==> src/rtl/qdec_pkg.sv <==
// rtl/qdec_pkg.sv - shared state encodings, step constants and Gray helpers for the quadrature decoder
package qdec_pkg;

    typedef enum logic [1:0] {
        S00 = 2'b00,
        S01 = 2'b01,
        S11 = 2'b11,
        S10 = 2'b10
    } qdec_state_t;

    localparam logic signed [2:0] STEP_SLOW = 3'sd1;
    localparam logic signed [2:0] STEP_FAST = 3'sd2;

    // Four single-bit moves in one direction make one detent.
    localparam logic signed [3:0] ACC_FULL = 4'sd4;

    function automatic qdec_state_t cw_next(input qdec_state_t s);
        case (s)
            S00:     cw_next = S01;
            S01:     cw_next = S11;
            S11:     cw_next = S10;
            default: cw_next = S00;
        endcase
    endfunction

    function automatic qdec_state_t ccw_next(input qdec_state_t s);
        case (s)
            S00:     ccw_next = S10;
            S10:     ccw_next = S11;
            S11:     ccw_next = S01;
            default: ccw_next = S00;
        endcase
    endfunction

endpackage

==> src/rtl/qdec_filter.sv <==
// rtl/qdec_filter.sv - two-flop synchroniser plus stability filter for one encoder channel
module qdec_filter #(
    parameter int FILT_CYCLES = 4
) (
    input  logic clk,
    input  logic rst,
    input  logic din,
    output logic dout
);

    localparam int CW = (FILT_CYCLES > 1) ? $clog2(FILT_CYCLES + 1) : 1;
    localparam logic [CW-1:0] CNT_LAST = CW'(FILT_CYCLES - 1);

    logic          sync1;
    logic          sync2;
    logic [CW-1:0] cnt;

    // Bring the asynchronous pin into the clock domain.
    always_ff @(posedge clk) begin
        if (rst) begin
            sync1 <= 1'b0;
            sync2 <= 1'b0;
        end else begin
            sync1 <= din;
            sync2 <= sync1;
        end
    end

    // Accept a new level only after it has differed from the output for FILT_CYCLES samples in a row.
    always_ff @(posedge clk) begin
        if (rst) begin
            cnt  <= '0;
            dout <= 1'b0;
        end else if (sync2 == dout) begin
            cnt <= '0;
        end else if (cnt == CNT_LAST) begin
            dout <= sync2;
            cnt  <= '0;
        end else begin
            cnt <= cnt + 1'b1;
        end
    end

endmodule

==> src/rtl/quad_step_decoder.sv <==
// rtl/quad_step_decoder.sv - quadrature encoder to up/dn detent pulses with speed-dependent step size
module quad_step_decoder
    import qdec_pkg::*;
#(
    parameter int FILT_CYCLES = 4,
    parameter int FAST_CYCLES = 1000
) (
    input  logic              clk,
    input  logic              rst,
    input  logic              enc_a,
    input  logic              enc_b,
    output logic              up,
    output logic              dn,
    output logic signed [2:0] b,
    output logic              err
);

    localparam int GW = $clog2(FAST_CYCLES + 1);
    localparam logic [GW-1:0] GAP_MAX = GW'(FAST_CYCLES);

    logic              filt_a;
    logic              filt_b;
    qdec_state_t       filt_state;
    qdec_state_t       state;
    qdec_state_t       state_nxt;
    logic signed [3:0] acc;
    logic signed [3:0] acc_nxt;
    logic [GW-1:0]     gap;
    logic [GW-1:0]     gap_nxt;
    logic signed [2:0] b_nxt;
    logic              up_nxt;
    logic              dn_nxt;
    logic              err_nxt;

    qdec_filter #(.FILT_CYCLES(FILT_CYCLES)) u_filt_a (
        .clk  (clk),
        .rst  (rst),
        .din  (enc_a),
        .dout (filt_a)
    );

    qdec_filter #(.FILT_CYCLES(FILT_CYCLES)) u_filt_b (
        .clk  (clk),
        .rst  (rst),
        .din  (enc_b),
        .dout (filt_b)
    );

    assign filt_state = qdec_state_t'({filt_a, filt_b});

    // State, accumulator, gap counter and registered outputs.
    always_ff @(posedge clk) begin
        if (rst) begin
            state <= S00;
            acc   <= '0;
            gap   <= GAP_MAX;
            b     <= STEP_SLOW;
            up    <= 1'b0;
            dn    <= 1'b0;
            err   <= 1'b0;
        end else begin
            state <= state_nxt;
            acc   <= acc_nxt;
            gap   <= gap_nxt;
            b     <= b_nxt;
            up    <= up_nxt;
            dn    <= dn_nxt;
            err   <= err_nxt;
        end
    end

    // Track the filtered Gray position, count moves, and emit a detent on return to 00.
    always_comb begin
        state_nxt = filt_state;
        acc_nxt   = acc;
        up_nxt    = 1'b0;
        dn_nxt    = 1'b0;
        err_nxt   = 1'b0;
        b_nxt     = b;
        gap_nxt   = (gap == GAP_MAX) ? gap : gap + 1'b1;

        if (filt_state != state) begin
            if (filt_state == cw_next(state)) begin
                acc_nxt = acc + 4'sd1;
            end else if (filt_state == ccw_next(state)) begin
                acc_nxt = acc - 4'sd1;
            end else begin
                err_nxt = 1'b1;
                acc_nxt = '0;
            end

            // Only a clean four-move run counts; half turns and reversals are dropped here.
            if (filt_state == S00) begin
                if (acc_nxt == ACC_FULL) begin
                    up_nxt = 1'b1;
                end else if (acc_nxt == -ACC_FULL) begin
                    dn_nxt = 1'b1;
                end
                acc_nxt = '0;
            end
        end

        if (up_nxt || dn_nxt) begin
            b_nxt   = (gap < GAP_MAX) ? STEP_FAST : STEP_SLOW;
            gap_nxt = '0;
        end
    end

endmodule

==> config.mk <==
export PLATFORM = asap7
export DESIGN_NAME = quad_step_decoder
export DESIGN_NICKNAME = d
export VERILOG_FILES = /design/src/rtl/qdec_pkg.sv /design/src/rtl/qdec_filter.sv /design/src/rtl/quad_step_decoder.sv
export SDC_FILE = /design/constraint.sdc
export NUM_CORES = 1
export LEC_CHECK = 0
export BUFFER_PORTS_ARGS = -buffer_cell BUFx2_ASAP7_75t_R
export CELL_PAD_IN_SITES_DETAIL_PLACEMENT = 0
export CELL_PAD_IN_SITES_GLOBAL_PLACEMENT = 2
export CORE_UTILIZATION = 33
export CORNER = BC
export CTS_CLUSTER_DIAMETER = 40
export CTS_CLUSTER_SIZE = 20
export DETAILED_ROUTE_END_ITERATION = 10
export PLACE_DENSITY = 0.71
export SLEW_MARGIN = 20
export SYNTH_ARGS = -nofsm -noshare
export SYNTH_HDL_FRONTEND = slang
export SYNTH_HIERARCHICAL = 1
export SYNTH_MINIMUM_KEEP_SIZE = 0
export SYNTH_SLANG_ARGS = --single-unit
==> constraint.sdc <==
# times in ps, capacitances in fF
create_clock -name clk -period 690 [get_ports clk]
set_clock_uncertainty 20 [all_clocks]
set_input_delay 34.5 -clock clk [delete_from_list [all_inputs] [get_ports clk]]
set_output_delay 34.5 -clock clk [all_outputs]
set_load 5 [all_outputs]
==> results_dict.tcl, run 1 <==
set metrics [dict create \
    cts_resized 0 \
    use_m2_pct 9.16 \
    clock-sinks 33 \
    finish.instance_area_sq_um 27.7 \
    rows 32 \
    reg2regPathDepth 6 \
    setup_viol 0 \
    hold_violations 0 \
    critPathRequiredTime_ps 700 \
    clk_latency_ps 37 \
    syn_to_final_growth_pct 9.65 \
    synth.distinct_cells 37 \
    grt_pass1_wl_um 616 \
    place_area_sq_um 26.5 \
    cp_num_buf_inv 1 \
    instances_no_fill 260 \
    wl_m4_um 23 \
    outcome "finished, final reports clean" \
    wl_m2_um 151 \
    portBuffers 8 \
    max_cap_viol_count 0 \
    seqPwrFrac_pct 55.3 \
    leakage_uw 0.0187 \
    crit_fanout 15 \
    dr.pass1.iters 4 \
    rr_startpoint "u_filt_b/dout$_SDFFE_PP0P_" \
    cts-root-buf "BUFx2" \
    m4_usage_pct 1.83 \
    hold_class "primary input to flop" \
    drcViolationCount 0 \
    grt_pass1_vias 1414 \
    ys_warn_count 34 \
    cts_buffer_depth 2 \
    antenna_cells 0 \
    synth_seq_cells 33 \
    htreeDepth 2 \
    clkPwrFrac_pct 36.0 \
    slew_headroom_pct 72.9 \
    tightest_slew_ps 86.7 \
    ys_seq_area_share_pct 38.1 \
    wl_um 358 \
    via_per_inst 5.77 \
    cp-end-kind "flop" \
    p_sw_share_pct 22.8 \
    drt_iter0_drc 21 \
    period_share_pct 37.8 \
    p_comb_share_pct 8.7 \
    rsz0062_at_grt "false" \
    die_w_um 10.7 \
    cts-buffers-inserted 5 \
    fmax_mhz 3840 \
    r2r-end "gap[0]$_SDFFE_PP0N_" \
    grt_util_m3_pct 8.26 \
    dp.cells 247 \
    final_max_slew_viol_count 0 \
    peakVddDrop_v 0.000949 \
    die_area_sq_um 115 \
    critPathTopFamily "simple AND/OR/NAND/NOR gates" \
    clkTransAtPathRegs_ps 22 \
    async_reset_ff_share_pct 0 \
    worstHoldEndpoint "u_filt_b/sync2$_SDFF_PP0_" \
    wl_per_cell_um 1.38 \
    num_vias 1500 \
    hold_start "rst" \
    nets 199 \
    track_usage_pct 4.14 \
    finalPower_uw 142 \
    m3_length_um 178 \
    p_int_uw 110 \
    arrival_ps 271 \
    place.gp.congestion 0.519 \
    whs_ps 9.42 \
    syn_area_per_cell_sq_um 0.136 \
    initial_core_util_pct 33.6 \
    fin_crit_ps 261 \
    drive_gt1_share_pct 40.3 \
    cts_tree "done" \
    syn_inst 186 \
    ff2ff_setup_slack_ps 429 \
    synthesis.area_sq_um 25.2 \
    hold_depth 3 \
    post-dp-hpwl_um 263 \
    critical-path-slowest-cell "DFFHQNx1" \
    core_sq_um 75.1 \
    fillers 380 \
    p_switching_uw 32.5 \
    die_h_um 10.7 \
    pin_count 10 \
    worstPathCellList "INVx1, XOR2x2, NOR2x2, AOI22x1, OR2x6, AND4x2" \
    synth_ff_type "DFFHQNx1" \
    final_antenna_net_count 0 \
    cp-start-kind "flop" \
    tns_ps 0 \
    p_per_area_nw_per_um2 5140 \
    top_usage_layer "M2" \
    grt_max_degree 16 \
    grt.overflow.total 0 \
    path_class "flop to flop" \
    synth_fp_nets 190 \
    critPathMaxStageDelay_ps 49 \
]
-- kinds of logic (layout without fill, tap and decap cells) --
kind of cell    Yosys count  after routing  synth area share [%]
compound gates           38             38                  17.2
simple gates             63             63                  24.1
buf+inv                  33             43                  8.84
flops                    33             33                  38.1
xor+xnor                 18             18                  11.6
other cells               1              1                 0.173
-- layer usage --
metal | vias up | share of wire [%]
M1 | 641 | -
M2 | 791 | 42
M3 | 63 | 50
M4 | 5 | 6.4
M5 | 0 | 1.1
M6 | 0 | 0
M7 | - | 0
-- Yosys cell counts (2+ instances only) --
cell type   n  area share [%]
XOR2x1      2             1.4
OR4x1       4             1.6
OA211x2     8             3.7
XOR2x2     12             7.6
AND3x2      2            0.81
INVx1      20             3.5
OA21x2      3             1.2
NOR3x1      2             1.3
OR3x1      10             3.5
AND3x1     12             4.2
AND4x1      2            0.81
OR2x2       3             1.0
AO21x2      6             2.4
AND4x2      3             1.4
XNOR2x2     4             2.5
AND2x2     11             3.8
BUFx6f      3             1.7
DFFHQNx1   33              38
OAI21x1     8             3.7
BUFx2       7             2.0
AO21x1      4             1.4
NAND2x1     4             1.4
AO32x1      4             1.8
NOR2x1      6             2.1
-- power by group through the flow --
stage | logic (uW) | registers (uW) | clock network, uW
2_1_floorplan | 11.0 | 81.2 | 0
3_3_place_gp | 11.6 | 81.4 | 0
3_5_place_dp | 11.8 | 81.6 | 0
4_1_cts | 12.5 | 78.6 | 51.8
5_1_grt | 12.9 | 78.7 | 54.1
6_report | 12.4 | 78.6 | 51.1
-- cell type report --
class                   count  area (sq um)  share of cell area, %
multi-input cells         119          13.3                   48.2
flip-flops and latches     33          9.62                   34.8
well taps                  64          1.87                   6.74
inverters                  22          1.02                   3.69
repair buffers             13         0.948                   3.42
clock buffers               8         0.831                   3.00
tie cells                   1        0.0437                  0.158
-- worst register-to-register path, stage delays in order (launching register included) --
cell      delay [ps]
DFFHQNx1          49
INVx1             46
XOR2x2            47
NOR2x2            11
AOI22x1           25
OR2x6             29
AND4x2            28
-- cell usage in the layout, fill, tap and decap left out, types with 6 or more instances in the layout --
cell type and n:
AND2x2 11, AND3x1 12, AO21x2 6, BUFx2 18
DFFHQNx1 33, INVx1 20, NOR2x1 6, OA211x2 8
OAI21x1 8, OR3x1 10, XOR2x2 12
-- sequential cells by signal, summed over array words and instances (netlist names), 2 cells and up --
register,flops
u_filt_b/cnt,3
gap,10
acc,4
state,2
u_filt_a/cnt,3
b,2
-- worst max-delay path by stage --
stage | start | endpoint | slack, ps | cells after the start
after floorplan | u_filt_b/dout$_SDFFE_PP0P_ | gap[1]$_SDFFE_PP0N_ | 463 | 7
after global routing | u_filt_b/dout$_SDFFE_PP0P_ | gap[0]$_SDFFE_PP0N_ | 421 | 6
final | u_filt_b/dout$_SDFFE_PP0P_ | gap[0]$_SDFFE_PP0N_ | 429 | 6
after global placement | u_filt_b/dout$_SDFFE_PP0P_ | gap[0]$_SDFFE_PP0N_ | 430 | 6
after detailed placement | u_filt_b/dout$_SDFFE_PP0P_ | gap[0]$_SDFFE_PP0N_ | 427 | 6
after CTS | u_filt_b/dout$_SDFFE_PP0P_ | gap[0]$_SDFFE_PP0N_ | 430 | 6
-- per-stage QoR --
step,utilization (%),setup slack (ps)
after global placement,35.2,430
after floorplan,-,463
after CTS,36.8,430
after detailed placement,35.2,427
final,36.8,429
after global routing,36.8,421
-- timing repair --
item                                    4_1_cts  5_1_grt
endpoints found under the setup margin        0        0
hold buffers                                  5        0
endpoints found under the hold margin         5        0
setup buffers                                 0        0
No activity file was read; power rests on OpenSTA's default activity.
==> run 2: changes to the inputs <==
==> constraint.sdc (replaced) <==
# times in ps, capacitances in fF
create_clock -name clk -period 240 [get_ports clk]
set_clock_uncertainty 20 [all_clocks]
set_input_delay 12 -clock clk [delete_from_list [all_inputs] [get_ports clk]]
set_output_delay 12 -clock clk [all_outputs]
set_load 5 [all_outputs]
==> run 2 against run 1 <==
  * Final cell count increased by 5.8%
  * Power rose to 3.1 times the previous value
  * Combinational power grew to 3.6 times the previous value
  * Flip-flop and latch count did not move
  * Routed wire length increased by 6.4%
  * Worst hold slack better by 0.37 ps
  * Global-route usage increased by 0.27 points
==> results_dict.tcl, run 2 (synthesis gave the netlist of run 1 again) <==
set metrics [dict create \
    outcome "finished, final reports clean" \
    instances_no_fill 275 \
    slew_headroom_pct 80.6 \
    cp-end-kind "flop" \
    post-dp-hpwl_um 272 \
    leakage_uw 0.0203 \
    clk_latency_ps 38 \
    top_register "gap" \
    htreeDepth 2 \
    hold_class "primary input to flop" \
    final_common_cell "DFFHQNx1" \
    final_max_slew_viol_count 0 \
    max_cap_viol_count 0 \
    worstHoldEndpoint "u_filt_b/sync1$_SDFF_PP0_" \
    clock-sinks 33 \
    critPathTopFamily "simple AND/OR/NAND/NOR gates" \
    r2r-end "b[1]$_SDFFE_PP0P_" \
    core_sq_um 75.1 \
    ff2ff_setup_slack_ps 23 \
    wl_um 381 \
    dr.pass1.iters 2 \
    hold_violations 0 \
    die_h_um 10.7 \
    fmax_mhz 4610 \
    pin_count 10 \
    hold_depth 6 \
    cp_num_buf_inv 1 \
    fin_crit_ps 217 \
    syn_to_final_growth_pct 15.1 \
    reg2regPathDepth 5 \
    via_per_inst 5.79 \
    drcViolationCount 0 \
    critical-path-slowest-cell "DFFHQNx1" \
    drive_gt1_share_pct 44.5 \
    peakVddDrop_v 0.00427 \
    critPathMaxStageDelay_ps 61 \
    crit_fanout 12 \
    tightest_slew_ps 62.2 \
    dp.cells 255 \
    grt_max_degree 15 \
    period_share_pct 90.4 \
    initial_core_util_pct 33.6 \
    finalPower_uw 440 \
    hold_start "enc_b" \
    grt_pass1_wl_um 656 \
    die_w_um 10.7 \
    portBuffers 8 \
    largest_reg_flops 10 \
    grt_pass1_vias 1536 \
    place.gp.congestion 0.508 \
    die_area_sq_um 115 \
    worstPathCellList "INVx1, OA211x2, OR4x2, OR2x6, AOI211x1" \
    whs_ps 9.79 \
    rr_startpoint "acc[1]$_SDFFE_PP0P_" \
    num_vias 1593 \
    layout_common_cells "DFFHQNx1, BUFx2, INVx1" \
    antenna_cells 0 \
    cp-start-kind "flop" \
    tns_ps 0 \
    critPathRequiredTime_ps 246 \
    rsz0062_at_grt "false" \
    largestRegisters "gap x10, acc x4" \
    cts_buffer_depth 2 \
    p_per_area_nw_per_um2 15200 \
    postLayoutCoreUtil_pct 38.7 \
    track_usage_pct 4.41 \
    arrival_ps 223 \
    grt.overflow.total 0 \
    setup_viol 0 \
    rows 32 \
    cts-root-buf "BUFx2" \
    drt_iter0_drc 34 \
    final_antenna_net_count 0 \
    cts_tree "done" \
    clkTransAtPathRegs_ps 25 \
    nets 214 \
    wl_per_cell_um 1.39 \
    cts-buffers-inserted 5 \
    path_class "flop to flop" \
]
-- run 2: through the flow --
step,setup slack [ps],instance area [sq um]
2_1_floorplan,12.8,25.2
3_5_place_dp,24.1,27.2
5_1_grt,13.9,29.0
6_report,23.1,29.0
3_3_place_gp,27.4,27.2
4_1_cts,22.4,29.0
-- run 2: report_power, final --
group / internal [uW] / total, uW / switching (uW)
Clock: 95.5 / 173 / 77.9
Sequential: 216 / 222 / 6.21
Combinational: 27.6 / 44.6 / 17.0
Total: 339 / 440 / 101
-- run 2: worst max path at each step --
stage,cells after the start,startpoint,slack [ps],end
after floorplan,7,u_filt_b/dout$_SDFFE_PP0P_,13,gap[1]$_SDFFE_PP0N_
after global placement,5,gap[1]$_SDFFE_PP0N_,27,gap[9]$_SDFFE_PP1P_
after detailed placement,5,acc[1]$_SDFFE_PP0P_,24,gap[6]$_SDFFE_PP1P_
after CTS,5,acc[1]$_SDFFE_PP0P_,22,b[1]$_SDFFE_PP0P_
after global routing,5,acc[1]$_SDFFE_PP0P_,14,b[1]$_SDFFE_PP0P_
final,5,acc[1]$_SDFFE_PP0P_,23,b[1]$_SDFFE_PP0P_
-- run 2: metal layers --
layer	part of all wire, %	vias to the layer above	wire length (um)	track usage [%]
M7	0	-	0	0
M6	0	0	0	0
M5	1.3	0	5	1.04
M4	7.1	6	27	1.83
M3	50	53	191	8.96
M2	41	862	157	9.63
M1	-	672	-	-
-- run 2: final cells by class --
type	instances	area, sq um
fill	357	46.1
timing repair buffer	28	2.16
tap	64	1.87
sequential	33	9.62
inverter	22	1.02
multi-input combinational	119	13.3
tie	1	0.0437
clock inverter	1	0.0729
clock buffer	7	0.919
-- run 2: worst reg2reg max path, stage delays in order (launching register included) --
cell and delay, ps:
DFFHQNx1 61, INVx1 20, OA211x2 27, OR4x2 38, OR2x6 27, AOI211x1 12
-- run 2: repair_timing --
action                    CTS  global route
gates resized for setup     0             0
hold buffers               12             0
hold endpoints to repair   20             0
setup buffers               0             0
==> run 3: changes to the inputs <==
--- a/config.mk
+++ b/config.mk
@@ -13,6 +13,7 @@
 export CTS_CLUSTER_DIAMETER = 40
 export CTS_CLUSTER_SIZE = 20
 export DETAILED_ROUTE_END_ITERATION = 10
+export HOLD_SLACK_MARGIN = 15.0
 export PLACE_DENSITY = 0.71
 export SLEW_MARGIN = 20
 export SYNTH_ARGS = -nofsm -noshare
==> run 3 against run 2 <==
  * Routed wire length increased by 2.4%
  * Highest routed layer unchanged
  * Non-clock buffer count increased by 4
  * Power increased by 0.43%
  * Worst hold slack improved by 12 ps
  * Via count increased by 0.75%
  * Clock-buffer cell count unchanged
  * Global-route usage increased by 0.082 points
==> results_dict.tcl, run 3 (synthesis gave the netlist of run 1 again) <==
set metrics [dict create \
    outcome "finished, final reports clean" \
    htreeDepth 2 \
    path_class "flop to flop" \
    final_max_slew_viol_count 0 \
    p_switching_uw 102 \
    arrival_ps 224 \
    critPathTopFamily "simple AND/OR/NAND/NOR gates" \
    largest_reg_flops 10 \
    wl_per_cell_um 1.40 \
    nets 218 \
    clk_latency_ps 38 \
    clkTransAtPathRegs_ps 26 \
    grt_pass1_wl_um 672 \
    final_antenna_net_count 0 \
    largestRegisters "gap x10, acc x4" \
    tightest_slew_ps 63.1 \
    worstPathCellList "INVx1, OA211x2, OR4x2, OR2x6, AOI211x1" \
    final_common_cell "DFFHQNx1" \
    cts_tree "done" \
    place_area_sq_um 27.2 \
    grt_pass1_vias 1590 \
    clkPwrFrac_pct 39.3 \
    p_int_uw 340 \
    layout_common_cells "DFFHQNx1, BUFx2, INVx1" \
    cts-root-buf "BUFx2" \
    die_h_um 10.7 \
    antenna_cells 0 \
    dr.pass1.iters 2 \
    cts_buffer_depth 2 \
    cts_setup_buffers 0 \
    fmax_mhz 4580 \
    die_area_sq_um 115 \
    cp-start-kind "flop" \
    num_vias 1605 \
    syn_to_final_growth_pct 16.2 \
    max_cap_viol_count 0 \
    critical-path-slowest-cell "DFFHQNx1" \
    via_per_inst 5.75 \
    grt.overflow.total 0 \
    drt_iter0_drc 35 \
    p_per_area_nw_per_um2 15100 \
    place.gp.congestion 0.508 \
    fin_crit_ps 218 \
    finish.instance_area_sq_um 29.3 \
    pin_count 10 \
    setup_viol 0 \
    top_register "gap" \
    seqPwrFrac_pct 50.3 \
    peakVddDrop_v 0.00427 \
    period_share_pct 90.9 \
    cts-buffers-inserted 5 \
    post-dp-hpwl_um 272 \
    critPathMaxStageDelay_ps 61 \
    wl_um 390 \
    slew_headroom_pct 80.3 \
    crit_fanout 12 \
    drive_gt1_share_pct 45.6 \
    hold_violations 0 \
    cp_num_buf_inv 1 \
    clock-sinks 33 \
    leakage_uw 0.0205 \
    tns_ps 0 \
    drcViolationCount 0 \
    critPathRequiredTime_ps 246 \
    cp-end-kind "flop" \
    portBuffers 8 \
    p_comb_share_pct 10.4 \
    rows 32 \
    track_usage_pct 4.49 \
    p_sw_share_pct 23.1 \
    grt_max_degree 15 \
    core_sq_um 75.1 \
    die_w_um 10.7 \
    initial_core_util_pct 33.6 \
    rsz0062_at_grt "false" \
    whs_ps 21.6 \
    hold_class "flop to flop" \
]
## run 3: final cells by class
type                            instances  area [sq um]
Fill cell                             358          45.8
Sequential cell                        33          9.62
Clock inverter                          1        0.0729
Multi-Input combinational cell        119          13.3
Tie cell                                1        0.0437
Timing Repair Buffer                   32          2.45
Tap cell                               64          1.87
Clock buffer                            7         0.919
Inverter                               22          1.02
## run 3: metal layers
layer  vias to the layer above  wire length, um  track usage (%)
M3                          59              198             9.23
M5                           0                6             1.12
M6                           0                0                0
M4                           8               26             1.76
M7                           -                0                0
M1                         680                -                -
M2                         858              159             9.73
## run 3: metrics by stage
step                worst slack, ps  utilization, %  instances  total power, uW
detailed placement             24.1            36.2        255              271
CTS                            22.0            39.1        279              444
global placement               27.4            36.2        255              271
finish                         21.9            39.1        279              442
global route                   14.0            39.1        279              452
floorplan                      12.8               -        186              265
## run 3: path summary, 6_finish.rpt
path | start | end | slack (ps) | depth (start not counted)
hold / removal | b[1]$_SDFFE_PP0P_ | b[1]$_SDFFE_PP0P_ | 22 | 1
setup reg to reg | acc[1]$_SDFFE_PP0P_ | b[1]$_SDFFE_PP0P_ | 22 | 5
setup / recovery | acc[1]$_SDFFE_PP0P_ | b[1]$_SDFFE_PP0P_ | 22 | 5
hold reg to reg | b[1]$_SDFFE_PP0P_ | b[1]$_SDFFE_PP0P_ | 22 | 1
## run 3: power by group through the flow
| stage | Clock [uW] | Combinational (uW) | Sequential [uW] |
|---|---|---|---|
| floorplan | 0 | 31.6 | 233 |
| CTS | 175 | 45.8 | 222 |
| detailed placement | 0 | 40.2 | 231 |
| global route | 181 | 47.7 | 223 |
| global placement | 0 | 40.0 | 231 |
| finish | 174 | 45.9 | 222 |
## run 3: what timing repair did
| item | 4_1_cts | 5_1_grt |
|---|---|---|
| gates resized for setup | 0 | 0 |
| hold endpoints to repair | 25 | 0 |
| hold buffers | 16 | 0 |
